==> src/rtl/fifo_uart_tx.sv <==
// -----------------------------------------------------------------------------
// fifo_uart_tx
//   Drains an 8-deep synchronous FIFO one byte at a time and sends each byte
//   as an 8N1 UART frame: one start bit (0), DATA_W data bits LSB first, and
//   one stop bit (1). Each bit is held for CLKS_PER_BIT clock cycles.
//   A new byte is popped only after the previous frame has finished, so the
//   FIFO sees back-pressure whenever the serial line is slower than the
//   producer.
//
// Ports
//   clk         in   system clock, all logic on the rising edge
//   reset       in   synchronous active-low reset (0 = reset)
//   tx_en       in   1 = allowed to start new frames
//   fifo_empty  in   FIFO empty flag
//   fifo_data   in   FIFO data_out, valid the cycle after fifo_rd_e
//   fifo_rd_e   out  FIFO read enable, one-cycle pulse per byte
//   tx          out  serial line, idles high
//   busy        out  high from FETCH through the end of STOP
//   byte_done   out  one-cycle pulse in the last cycle of the stop bit
//
// Timing (from a falling fifo_empty seen in IDLE at cycle N)
//   N+1 : FETCH, fifo_rd_e high
//   N+2 : LOAD, fifo_data captured into the shift register
//   N+3 : START, tx low
//   Frame is 10*CLKS_PER_BIT cycles; back-to-back frames are separated by
//   2 idle-high cycles (FETCH + LOAD).
// -----------------------------------------------------------------------------
module fifo_uart_tx #(
  parameter int CLKS_PER_BIT = 4,
  parameter int DATA_W       = 8
) (
  input  logic              clk,
  input  logic              reset,
  input  logic              tx_en,
  input  logic              fifo_empty,
  input  logic [DATA_W-1:0] fifo_data,
  output logic              fifo_rd_e,
  output logic              tx,
  output logic              busy,
  output logic              byte_done
);

  localparam int BAUD_W = (CLKS_PER_BIT > 1) ? $clog2(CLKS_PER_BIT) : 1;
  localparam int BIT_W  = (DATA_W > 1) ? $clog2(DATA_W) : 1;

  localparam logic [BAUD_W-1:0] BAUD_LAST = BAUD_W'(CLKS_PER_BIT - 1);
  localparam logic [BIT_W-1:0]  BIT_LAST  = BIT_W'(DATA_W - 1);

  typedef enum logic [2:0] {
    IDLE,
    FETCH,
    LOAD,
    START,
    DATA,
    STOP
  } state_e;

  state_e              state_q,     state_d;
  logic [BAUD_W-1:0]   baud_q,      baud_d;
  logic [BIT_W-1:0]    bit_q,       bit_d;
  logic [DATA_W-1:0]   shift_q,     shift_d;
  logic                tx_q,        tx_d;
  logic                rd_e_q,      rd_e_d;
  logic                busy_q,      busy_d;
  logic                byte_done_q, byte_done_d;

  // A new frame may start only when enabled and the FIFO has data in the
  // very cycle the decision is taken, so a pop never hits an empty FIFO.
  logic can_pop;
  assign can_pop = tx_en && !fifo_empty;

  logic baud_wrap;
  assign baud_wrap = (baud_q == BAUD_LAST);

  // ---------------------------------------------------------------------------
  // Next-state logic
  // ---------------------------------------------------------------------------
  always_comb begin
    state_d = state_q;
    baud_d  = baud_q;
    bit_d   = bit_q;
    shift_d = shift_q;

    unique case (state_q)
      IDLE: begin
        if (can_pop) begin
          state_d = FETCH;
        end
      end

      FETCH: begin
        state_d = LOAD;
      end

      LOAD: begin
        shift_d = fifo_data;
        baud_d  = '0;
        bit_d   = '0;
        state_d = START;
      end

      START: begin
        if (baud_wrap) begin
          baud_d  = '0;
          state_d = DATA;
        end else begin
          baud_d = baud_q + 1'b1;
        end
      end

      DATA: begin
        if (baud_wrap) begin
          baud_d  = '0;
          shift_d = shift_q >> 1;
          if (bit_q == BIT_LAST) begin
            bit_d   = '0;
            state_d = STOP;
          end else begin
            bit_d = bit_q + 1'b1;
          end
        end else begin
          baud_d = baud_q + 1'b1;
        end
      end

      STOP: begin
        if (baud_wrap) begin
          baud_d  = '0;
          state_d = can_pop ? FETCH : IDLE;
        end else begin
          baud_d = baud_q + 1'b1;
        end
      end

      default: begin
        state_d = IDLE;
        baud_d  = '0;
        bit_d   = '0;
      end
    endcase
  end

  // ---------------------------------------------------------------------------
  // Output decode from the next state, so every output comes straight from a
  // flop and lines up with state_q in the same cycle.
  // ---------------------------------------------------------------------------
  always_comb begin
    tx_d        = 1'b1;
    rd_e_d      = (state_d == FETCH);
    busy_d      = (state_d != IDLE);
    byte_done_d = (state_d == STOP) && (baud_d == BAUD_LAST);

    if (state_d == START) begin
      tx_d = 1'b0;
    end else if (state_d == DATA) begin
      tx_d = shift_d[0];
    end
  end

  // ---------------------------------------------------------------------------
  // Registers
  // ---------------------------------------------------------------------------
  always_ff @(posedge clk) begin
    if (!reset) begin
      state_q     <= IDLE;
      baud_q      <= '0;
      bit_q       <= '0;
      shift_q     <= '0;
      tx_q        <= 1'b1;
      rd_e_q      <= 1'b0;
      busy_q      <= 1'b0;
      byte_done_q <= 1'b0;
    end else begin
      state_q     <= state_d;
      baud_q      <= baud_d;
      bit_q       <= bit_d;
      shift_q     <= shift_d;
      tx_q        <= tx_d;
      rd_e_q      <= rd_e_d;
      busy_q      <= busy_d;
      byte_done_q <= byte_done_d;
    end
  end

  assign tx        = tx_q;
  assign fifo_rd_e = rd_e_q;
  assign busy      = busy_q;
  assign byte_done = byte_done_q;

endmodule

==> config.mk <==
export PLATFORM = ihp-sg13g2
export DESIGN_NAME = fifo_uart_tx
export DESIGN_NICKNAME = d
export VERILOG_FILES = /design/src/rtl/fifo_uart_tx.sv
export SDC_FILE = /design/constraint.sdc
export NUM_CORES = 1
export LEC_CHECK = 0
export BUFFER_PORTS_ARGS = -buffer_cell sg13g2_buf_4
export CORE_AREA = 20 20 83 86
export DETAILED_ROUTE_END_ITERATION = 10
export DIE_AREA = 0 0 103 106
export PLACE_DENSITY = 0.73
export SLEW_MARGIN = 20
export SYNTH_ARGS = -nofsm -noshare
export SYNTH_HDL_FRONTEND = slang
export SYNTH_SLANG_ARGS = --single-unit
==> constraint.sdc <==
create_clock -name clk -period 3 [get_ports clk]
set_clock_uncertainty 0.15 [all_clocks]
set_input_delay 0.15 -clock clk [delete_from_list [all_inputs] [get_ports clk]]
set_output_delay 0.15 -clock clk [all_outputs]
set_load 0.1 [all_outputs]
# After elaboration in Yosys (flattened, before gate mapping)
# Cells that the tools add are included.
# op_classes
addsub	2
mul	0
n_div	0
n_lt_le_gt_ge	0
n_eq_ne	13
n_shift	0
muxes	16
bitwise	1
n_reduce_logical	11
# ops
operator	n
3-bit 2-to-1 mux	7
3-bit case mux with 6 select lines	1
8-bit case mux with 2 select lines	1
3-bit == test, second input constant	5
3-bit by 2-bit == test with 1-bit output, second input constant	3
8-bit 2-to-1 mux	1
3-bit by 1-bit == test with 1-bit output, second input constant	2
3-bit case mux with 2 select lines	1
2-bit == test, second input constant	2
2-bit case mux with 2 select lines	1
2-bit AND reduction	2
4-bit OR reduction	1
3-bit by 1-bit adder with 3-bit output, second input constant	1
3-bit zero test	1
1-bit 2-to-1 mux	3
3-bit nonzero test	1
3-bit OR reduction	1
2-bit by 1-bit adder with 2-bit output, second input constant	1
1-bit logical AND	2
2-bit 2-to-1 mux	1
2-bit != test, second input constant	1
2-bit nonzero test	1
2-bit OR reduction	1
1-bit zero test	1
1-bit inverter	1
# totals
ff_bits	20
latch_bits	0
ram_bits	0
rom_bits	0
in_bits	12
output_inout_bits	4
n_memories	0

# Logic depth before layout (Yosys ltp)
# Gate-level depths: netlist (run 1).
# depth
word_depth	8
ltp_mapped	7
mapped_depth_nobuf	5

# Worst setup path before layout (run 1)
# OpenSTA, ideal clock, no wires.
# synth_path
kind	register -> register
from	register baud_q[0]
to	register tx_q, in the netlist tx
setup_ns	0.119
arrival_ns	1.000
t_required_ns	2.731
slack_ns	1.731
path_stages_with_launch	7
path_buffers	1
period_less_slack_ns	1.269
cell_sequence	dfrbpq_1 and3_1 buf_8 a22oi_1 a221oi_1 nand3_1 a21o_1
# synth_between
elab_chain_cells	6
# synth_lines
item	line_no	text
start: declaration	59	logic [BAUD_W-1:0] baud_q, baud_d;
start signal: assignment	175	baud_q <= baud_d;
2-bit == test *	73	assign baud_wrap = (baud_q == BAUD_LAST);
3-bit 2-to-1 mux, on equally long branches	127, 103, 112	
3-bit case mux with 6 select lines	84	unique case (state_q)
3-bit == test	155	end else if (state_d == DATA) begin
1-bit 2-to-1 mux	155	
1-bit 2-to-1 mux *	153	if (state_d == START) begin
end signal: assignment	178	tx_q <= tx_d;
end: declaration	62	logic tx_q, tx_d;
# Every way passes the cells marked *; elsewhere a longest branch is shown, timed or not. The select of a mux whose other input is x is not followed.
# A chain may end at the register's enable or synchronous reset.

# Worst setup path in the final report (run 1)
# layout_path
from	register state_q[2]
to	register tx_q, in the netlist tx
# layout_between
elab_chain_cells	6
# layout_lines
item	line_no	text
start: declaration	58	state_e state_q, state_d;
start signal: assignment	174	state_q <= state_d;
3-bit 2-to-1 mux	115	if (bit_q == BIT_LAST) begin
3-bit 2-to-1 mux	112	if (baud_wrap) begin
3-bit case mux with 6 select lines	84	
3-bit == test	155	
1-bit 2-to-1 mux	155	
1-bit 2-to-1 mux *	153	
# Every way passes the cells marked *; elsewhere a longest branch is shown, timed or not.

==> results of run 1 <==
sequential cells by signal, indices dropped and copies added, names as in the netlist:
name,flops
state_q,3
baud_q,2
fifo_rd_e,1
tx,1
busy,1
shift_q,8
byte_done,1
bit_q,3
per-layer routing:
layer	global-route usage [%]	up-vias	part of all wire, %
Metal3	6.91	22	41
Metal4	0	0	3.3
Metal2	13.6	435	56
Metal1	-	509	-
Metal5	0	-	0
worst min path at each step:
stage / start / endpoint
after global placement: shift_q[5] / shift_q[5]
final: fifo_data[5] / shift_q[5]
after detailed placement: shift_q[5] / shift_q[5]
after global routing: fifo_data[2] / shift_q[2]
after CTS: fifo_data[1] / shift_q[1]
after floorplan: reset / shift_q[7]
cell usage after synthesis, drive strengths merged:
library cell	number	area (sq um)
nand4	2	21.8
nor2	8	61.7
and3	4	50.8
nand2	11	79.8
nor2b	7	63.5
a21o	3	38.1
buf	7	81.6
o21ai	8	72.6
dfrbpq	20	980
nor3	1	9.07
and4	1	14.5
nand3	4	36.3
tiehi	1	7.26
a22oi	8	86.8
a221oi	3	43.5
a21oi	18	163
nand3b	2	25.4
and2	6	54.4
nand2b	4	36.3
inv	5	27.2
kinds of logic (layout without fill, tap and decap cells):
kind of cell | after synthesis | in the layout | synth area share [%]
compound gates | 40 | 40 | 20.7
buf+inv | 12 | 33 | 5.57
other cells | 1 | 20 | 0.371
simple gates | 50 | 50 | 23.2
flops | 20 | 20 | 50.1
final cells by class:
class / instances / area [sq um]
Inverter: 5 / 27.2
Tie cell: 20 / 145
Timing Repair Buffer: 23 / 285
Sequential cell: 20 / 980
Fill cell: 219 / 1430
Multi-Input combinational cell: 90 / 858
Clock buffer: 5 / 45.4
worst register-to-register path, stage by stage, from the launching register on:
cell and delay (ns):
dfrbpq_1 0.26, and3_1 0.22, a22oi_1 0.23, a221oi_1 0.25
nand3_1 0.12, a21o_1 0.12
where the power goes:
group | switching [mW] | total, mW | internal, mW
sequential | 0.00514 | 0.378 | 0.373
clock | 0.0536 | 0.0868 | 0.0331
combinational | 0.0357 | 0.0602 | 0.0245
total | 0.0944 | 0.525 | 0.431
==> flow_metrics.py, run 1 <==
metrics = {
    "outcome": {
        "status": "finished clean",
    },
    "placement": {
        "place_ws_ns": 1.58,
        "gp_congestion": 0.467,
        "place_inst": 157,
        "placed_area_sq_um": 2280,
        "hpwl_mm": 2.70,
        "port-buffer-count": 15,
    },
    "detailed_routing": {
        "via_per_inst": 5.93,
        "drc": 0,
        "drt_iter0_markers": 74,
        "wl_mm": 3.39,
        "wl_metal2_mm": 1.88,
        "dr_wl_metal4_um": 113,
        "drt_pass1_iterations": 4,
        "wl_metal3_mm": 1.39,
        "via_count": 966,
        "ant_nets": 0,
        "wire_per_inst_um": 20.8,
    },
    "floorplanning": {
        "coreArea_sq_um": 3770,
        "dieArea_sq_um": 10900,
        "io_pins": 16,
        "row_count": 16,
        "floorplan.tapcells": 0,
        "die_h_um": 106,
        "start_util_pct": 51.8,
        "die_width_um": 103,
    },
    "clock_tree": {
        "cts_root_buf": "buf_2",
        "cts_resized": 0,
        "htree_levels": 2,
        "insertion_delay_ns": 0.19,
        "cts_sinks": 20,
        "hold_buffers": 1,
        "cts_buffers": 5,
        "cts_setup_buffers": 0,
        "clk_path_buf_depth": 2,
        "clk_pin_slew_ns": 0.06,
        "cts_tree": "done",
    },
    "yosys": {
        "syn_area_sq_um": 1950,
        "synth_seq_cells": 20,
        "synth_seq_area_share_pct": 50.1,
        "synthDistinctLibCells": 23,
        "ys_warn_count": 1,
        "syn_inst": 123,
        "syn_area_per_cell_sq_um": 15.9,
    },
    "sta": {
        "setup_ws_ns": 1.54,
        "setup_tns_ns": 0,
        "drv_fanout": 0,
        "finalCriticalPeriod_ns": 1.46,
        "tightestPinTransition_ns": 0.299,
        "setup_viol": 0,
        "slew_violations": 0,
        "relSlewSlack_pct": 88.1,
        "clock.fmax_mhz": 685,
        "hold_slack_ns": 0.00792,
        "rsz0062_at_grt": "no",
        "period_share_pct": 48.6,
        "finalHoldViolCount": 0,
    },
    "setup_path": {
        "crit_family": "compound AO/OA/AOI/OAI gates",
        "endpoint": "tx",
        "reg2reg_depth": 5,
        "worstSetupPathDepth": 5,
        "critPathLaunch": "state_q[2]",
        "crit_fanout": 7,
        "r2r_setup_slack_ns": 1.54,
        "cp-end-kind": "flop",
        "worstPathArrival_ns": 1.39,
        "crit_chain": "and3_1 -> a22oi_1 -> a221oi_1 -> nand3_1 -> a21o_1",
        "cp_num_buf_inv": 0,
        "critPathLaunchType": "flop",
        "slowest_stage": "dfrbpq_1",
        "reg2reg_to": "tx",
        "worstPathRequired_ns": 2.94,
        "crit_type": "reg -> reg",
        "slowest_delay_ns": 0.26,
        "timing.rr.start": "state_q[2]",
    },
    "power_and_ir_drop": {
        "cellLeakagePower_nw": 96.7,
        "ir_drop_v": 0.00208,
        "power_density_nw_per_um2": 224,
        "power_uw": 525,
    },
    "layout": {
        "diodes": 0,
        "stdcell_count": 163,
        "utilization_pct": 62.0,
        "area_growth_pct": 19.8,
        "post_route_cells_drive_above_1_share_pct": 12.9,
        "postLayoutCellArea_sq_um": 2340,
        "finalNetCount": 177,
        "final_cell_mix": "20 x dfrbpq_1, 20 x tiehi, 18 x a21oi_1, 15 x buf_4, 11 x nand2_1",
    },
    "grt": {
        "antenna_found_initial": 0,
        "overflow": 0,
        "grtUsageTotal_pct": 4.87,
        "grt_pass1_vias": 963,
        "grt_max_degree": 9,
        "grt_first_pass_wirelength_mm": 5.76,
    },
    "hold_path": {
        "hold_depth": 3,
        "hold_path.class": "in -> reg",
    },
    "flow_run": {
        "maxCapViolCount": 0,
    },
}
(Power assumes the default switching activity.)
==> run 2: changes to the inputs <==
--- a/config.mk
+++ b/config.mk
@@ -5,11 +5,12 @@
 export SDC_FILE = /design/constraint.sdc
 export NUM_CORES = 1
 export LEC_CHECK = 0
+export ABC_AREA = 1
 export BUFFER_PORTS_ARGS = -buffer_cell sg13g2_buf_4
 export CORE_AREA = 20 20 83 86
 export DETAILED_ROUTE_END_ITERATION = 10
 export DIE_AREA = 0 0 103 106
-export PLACE_DENSITY = 0.73
+export PLACE_DENSITY = 0.7
 export SLEW_MARGIN = 20
 export SYNTH_ARGS = -nofsm -noshare
 export SYNTH_HDL_FRONTEND = slang
==> constraint.sdc (replaced) <==
create_clock -name clk -period 1.42 [get_ports clk]
set_clock_uncertainty 0.15 [all_clocks]
set_input_delay 0.071 -clock clk [delete_from_list [all_inputs] [get_ports clk]]
set_output_delay 0.071 -clock clk [all_outputs]
set_load 0.1 [all_outputs]
==> run 2 against run 1 <==
- utilization grew 1.3 points
- fmax grew 16%
- largest power group unchanged
- critical path depth up 3
- first-iteration DRC count decreased by 14%
- critical path type unchanged
- largest cell class unchanged
- synthesized area fell by 5.5%
==> flow_metrics.py, run 2 <==
metrics = {
    "power_and_ir_drop": {
        "internal_power_uw": 997,
        "pwr-share-seq_pct": 66.0,
        "ir_drop_v": 0.00335,
        "sw_frac_of_total_pct": 23.1,
        "switchingPower_uw": 299,
        "power_density_nw_per_um2": 543,
        "cellLeakagePower_nw": 96.7,
        "comb_power_share_pct": 20.1,
        "power_frac_clock_pct": 13.9,
    },
    "sta": {
        "clock.fmax_mhz": 798,
        "rsz0062_at_grt": "no",
        "period_share_pct": 88.3,
        "tightestPinTransition_ns": 0.275,
        "relSlewSlack_pct": 89.0,
        "setup_ws_ns": 0.167,
        "finalHoldViolCount": 0,
        "setup_viol": 0,
        "slew_violations": 0,
        "drv_fanout": 0,
        "finalCriticalPeriod_ns": 1.25,
        "setup_tns_ns": 0,
    },
    "setup_path": {
        "reg2reg_depth": 8,
        "cp-end-kind": "flop",
        "critPathLaunchType": "flop",
        "worstPathRequired_ns": 1.34,
        "crit_type": "reg -> reg",
        "reg2reg_to": "bit_q[1]",
        "timing.rr.start": "state_q[0]",
        "r2r_setup_slack_ns": 0.17,
        "worstPathArrival_ns": 1.17,
        "crit_fanout": 7,
    },
    "yosys": {
        "synth_seq_area_share_pct": 53.1,
        "syn_area_sq_um": 1850,
        "synthDistinctLibCells": 21,
        "syn_inst": 123,
        "synth_top_area_share_pct": 53.1,
        "ys.flop_type": "dfrbpq_1",
        "synth_area_leader_cell": "dfrbpq_1",
        "syn_area_per_cell_sq_um": 15.0,
        "netlist_top_cells_area": "dfrbpq_1 53%, nand2_1 10%, nor2_1 5.9%",
        "synth_most_common_cell": "nand2_1",
        "synth_top_cells_by_count": "26 x nand2_1, 20 x dfrbpq_1, 15 x nor2_1",
        "synth_seq_cells": 20,
        "ys_warn_count": 1,
    },
    "layout": {
        "biggestRegsByFlops": "shift_q (8), bit_q (3), state_q (3)",
        "final_common_cell": "nand2_1",
        "area_growth_pct": 29.3,
        "utilization_pct": 63.3,
        "post_route_cells_drive_above_1_share_pct": 17.4,
        "final_cell_mix": "26 x nand2_1, 20 x dfrbpq_1, 20 x tiehi, 15 x nor2_1, 15 x buf_4",
        "regMostFlops": "shift_q",
        "postLayoutCellArea_sq_um": 2390,
        "diodes": 0,
        "largest_register_ff_count": 8,
        "fillers": 212,
        "finalNetCount": 186,
    },
    "clock_tree": {
        "cts_buffers": 5,
        "cts_root_buf": "buf_2",
        "cts_resized": 0,
        "cts_tree": "done",
        "insertion_delay_ns": 0.19,
        "clk_pin_slew_ns": 0.06,
        "clk_path_buf_depth": 2,
        "cts_sinks": 20,
        "htree_levels": 2,
        "hold_buffers": 8,
        "cts_setup_buffers": 0,
    },
    "detailed_routing": {
        "dr_wl_metal4_um": 27,
        "wl_mm": 3.16,
        "drt_iter0_markers": 64,
        "via_count": 891,
        "ant_nets": 0,
        "wl_metal2_mm": 1.80,
        "drt_pass1_iterations": 4,
        "drc": 0,
        "wire_per_inst_um": 18.4,
        "via_per_inst": 5.18,
        "wl_metal3_mm": 1.33,
    },
    "placement": {
        "gp_congestion": 0.513,
        "hpwl_mm": 2.43,
        "port-buffer-count": 15,
        "placed_area_sq_um": 2210,
        "place_ws_ns": 0.196,
    },
    "hold_path": {
        "hold_path.class": "in -> reg",
        "hold_depth": 5,
        "hp-start": "fifo_data[0]",
        "whs_endpoint": "shift_q[0]",
    },
    "floorplanning": {
        "start_util_pct": 48.9,
        "dieArea_sq_um": 10900,
        "coreArea_sq_um": 3770,
        "die_width_um": 103,
        "row_count": 16,
        "floorplan.tapcells": 0,
        "io_pins": 16,
        "die_h_um": 106,
    },
    "grt": {
        "grt_pass1_vias": 880,
        "antenna_found_initial": 0,
        "grtUsageTotal_pct": 4.39,
        "grt_first_pass_wirelength_mm": 5.14,
        "grt_max_degree": 8,
        "overflow": 0,
    },
    "flow_run": {
        "maxCapViolCount": 0,
    },
    "outcome": {
        "status": "finished clean",
    },
}
## run 2: changes by cell type after synthesis, sizes merged, moves of 4 or more
cell   delta
and3      -4
a21oi     -7
nor2b     -5
buf       -5
nand2    +20
and2      -5
nor2      +9
inv       +7
## run 2: cells by family (layout without fill, tap and decap cells)
logic type	count (synthesis)	count (layout)	share of synthesized area, %
AND/OR/NAND/NOR	63	63	28.2
AO/OA/AOI/OAI	24	24	12.6
flip-flops	20	20	53.1
buffers and inverters	14	44	5.01
other	1	20	0.393
XOR/XNOR	1	1	0.786
## run 2: area by class of cell
class                   instances  area [sq um]  share of cell area [%]
inverters                      12          70.8                    2.96
multi-input cells              88           767                    32.1
clock buffers                   5          45.4                    1.90
flip-flops and latches         20           980                    41.0
repair buffers                 27           379                    15.9
tie cells                      20           145                    6.08
## run 2: power groups by stage
stage	clock network, mW	registers (mW)	logic, mW
final	0.181	0.855	0.260
after global routing	0.204	0.858	0.285
after CTS	0.188	0.856	0.258
after detailed placement	0	0.869	0.244
after global placement	0	0.867	0.241
after floorplan	0	0.917	0.125
## run 2: through the flow
step,hold slack [ns],power (mW),cells
floorplan,0.00842,1.04,142
global placement,0.105,1.11,159
detailed placement,0.103,1.11,159
CTS,0.0214,1.30,172
global route,0.0452,1.35,172
finish,0.0369,1.30,172
## run 2: critical path, stage by stage, from the launching register on
cell and delay [ns]:
dfrbpq_1 0.24, buf_1 0.17, inv_1 0.10, o21ai_1 0.18, nand2_1 0.11, nand2_1 0.05, inv_1 0.04, nor2_1 0.06
nor3_1 0.04
## run 2: worst max path at each step
stage / from / to
6_report: state_q[0] / bit_q[1]
5_1_grt: state_q[0] / bit_q[1]
4_1_cts: state_q[0] / bit_q[1]
3_5_place_dp: state_q[0] / bit_q[1]
3_3_place_gp: state_q[0] / bit_q[1]
2_1_floorplan: baud_q[0] / byte_done
## run 2: per-layer routing
layer   track usage [%]  vias to the layer above  share of wire [%]
Metal4                0                        0               0.85
Metal5                0                        -                  0
Metal2             12.4                      393                 57
Metal1                -                      494                  -
Metal3             6.16                        4                 42
==> run 3: changes to the inputs <==
==> constraint.sdc (replaced) <==
create_clock -name clk -period 1.42 [get_ports clk]
set_clock_uncertainty 0.15 [all_clocks]
set_input_delay 0 -clock clk [delete_from_list [all_inputs] [get_ports clk]]
set_output_delay 0 -clock clk [all_outputs]
set_load 0.1 [all_outputs]
==> run 3 against run 2 <==
- largest power group unchanged
- first-iteration DRC count rose by 4.7%
- fmax rose by 2.7%
- combinational power barely moved
- clock-buffer cell count did not move
- via count did not move
- critical endpoint is now tx
- utilization rose by 0.38 points
- setup slack improved by 0.033 ns
- cell count rose by 0.58%
==> flow_metrics.py, run 3 (synthesis gave the netlist of run 2 again) <==
metrics = {
    "sta": {
        "setup_viol": 0,
        "hold_slack_ns": 0.0496,
        "slew_violations": 0,
        "setup_tns_ns": 0,
        "tightestPinTransition_ns": 0.281,
        "drv_fanout": 0,
        "relSlewSlack_pct": 88.8,
        "period_share_pct": 85.9,
        "finalCriticalPeriod_ns": 1.22,
        "clock.fmax_mhz": 820,
        "rsz0062_at_grt": "no",
        "finalHoldViolCount": 0,
    },
    "detailed_routing": {
        "drt_iter0_markers": 67,
        "wl_metal2_mm": 1.79,
        "drc": 0,
        "wl_mm": 3.18,
        "wl_metal3_mm": 1.32,
        "wire_per_inst_um": 18.4,
        "dr_wl_metal4_um": 73,
        "via_per_inst": 5.15,
        "via_count": 891,
        "top_layer_used": "Metal4",
        "ant_nets": 0,
        "drt_pass1_iterations": 4,
    },
    "floorplanning": {
        "die_width_um": 103,
        "start_util_pct": 48.9,
        "die_h_um": 106,
        "io_pins": 16,
        "coreArea_sq_um": 3770,
        "floorplan.tapcells": 0,
        "row_count": 16,
        "dieArea_sq_um": 10900,
    },
    "clock_tree": {
        "insertion_delay_ns": 0.19,
        "cts_tree": "done",
        "clk_path_buf_depth": 2,
        "clk_pin_slew_ns": 0.06,
        "cts_sinks": 20,
        "htree_levels": 2,
        "cts_buffers": 5,
        "cts_root_buf": "buf_2",
        "cts_setup_buffers": 0,
    },
    "power_and_ir_drop": {
        "sw_frac_of_total_pct": 22.9,
        "pwr-share-seq_pct": 65.9,
        "comb_power_share_pct": 20.1,
        "internal_power_uw": 998,
        "power_mw": 1.30,
        "cellLeakagePower_nw": 97.1,
        "power_density_nw_per_um2": 539,
        "switchingPower_uw": 297,
        "ir_drop_v": 0.00308,
        "power_frac_clock_pct": 14.0,
    },
    "layout": {
        "finalNetCount": 187,
        "final_common_cell": "nand2_1",
        "post_route_cells_drive_above_1_share_pct": 16.8,
        "biggestRegsByFlops": "shift_q (8), bit_q (3), state_q (3)",
        "final_cell_mix": "26 x nand2_1, 20 x dfrbpq_1, 20 x tiehi, 15 x nor2_1, 15 x buf_4",
        "stdcell_count": 173,
        "area_growth_pct": 30.1,
        "largest_register_ff_count": 8,
        "regMostFlops": "shift_q",
        "diodes": 0,
    },
    "setup_path": {
        "worstPathRequired_ns": 1.33,
        "cp-end-kind": "flop",
        "worstPathArrival_ns": 1.13,
        "cp_common_cell": "nand2_1",
        "crit_type": "reg -> reg",
        "slowest_stage": "dfrbpq_1",
        "crit_chain": "buf_1 -> nand3_1 -> nand2_1 -> nand2_1 -> nand2_1 -> nor2_1 -> a21oi_1",
        "slowest_delay_ns": 0.24,
        "crit_fanout": 7,
        "critPathLaunchType": "flop",
    },
    "placement": {
        "port-buffer-count": 15,
        "hpwl_mm": 2.47,
        "gp_congestion": 0.511,
        "place_inst": 159,
    },
    "grt": {
        "grt_first_pass_wirelength_mm": 5.41,
        "grtUsageTotal_pct": 4.57,
        "grt_max_degree": 8,
        "grt_pass1_vias": 892,
        "antenna_found_initial": 0,
        "overflow": 0,
    },
    "hold_path": {
        "hold_path.class": "in -> reg",
    },
    "flow_run": {
        "maxCapViolCount": 0,
    },
    "outcome": {
        "status": "finished clean",
    },
}
run 3: metal layers:
| metal | up-vias | track usage [%] |
|---|---|---|
| Metal2 | 374 | 12.8 |
| Metal5 | - | 0 |
| Metal3 | 19 | 6.45 |
| Metal1 | 498 | - |
| Metal4 | 0 | 0 |
run 3: worst paths after layout:
check,from,end,slack (ns),cells after the start
max,state_q[0],tx,0.20,7
min,tx_en,fifo_rd_e,0.05,7
max reg2reg,state_q[0],tx,0.20,7
min reg2reg,shift_q[3],shift_q[3],0.16,2
run 3: critical path: cells and delay by family, from the launching register on:
family | cells | cell delay, ns
AO/OA/AOI/OAI | 1 | 0.07
buffers and inverters | 1 | 0.17
flip-flops | 1 | 0.24
AND/OR/NAND/NOR | 5 | 0.47
run 3: cell type report:
cell class	count	area, sq um
clock buffers	5	45.4
fillers	202	1370
inverters	12	70.8
multi-input cells	88	767
flip-flops and latches	20	980
tie cells	20	145
repair buffers	28	394
run 3: timing repair:
item / CTS / global route
gates resized for setup: 0 / 0
endpoints found under the hold margin: 19 / 0
hold buffers: 9 / 0
run 3: power groups by stage:
| stage | clock network [mW] | logic [mW] | registers [mW] |
|---|---|---|---|
| after floorplan | 0 | 0.125 | 0.917 |
| after global placement | 0 | 0.241 | 0.866 |
| after detailed placement | 0 | 0.243 | 0.867 |
| after CTS | 0.188 | 0.260 | 0.854 |
| after global routing | 0.208 | 0.287 | 0.856 |
| final | 0.181 | 0.261 | 0.854 |
run 3: through the flow:
| stage | util, % | setup WS, ns | cell area [sq um] |
|---|---|---|---|
| 2_1_floorplan | - | 0.374 | 1980 |
| 3_3_place_gp | 58.6 | 0.258 | 2210 |
| 3_5_place_dp | 58.6 | 0.240 | 2210 |
| 4_1_cts | 63.7 | 0.199 | 2400 |
| 5_1_grt | 63.7 | 0.0494 | 2400 |
| 6_report | 63.7 | 0.200 | 2400 |
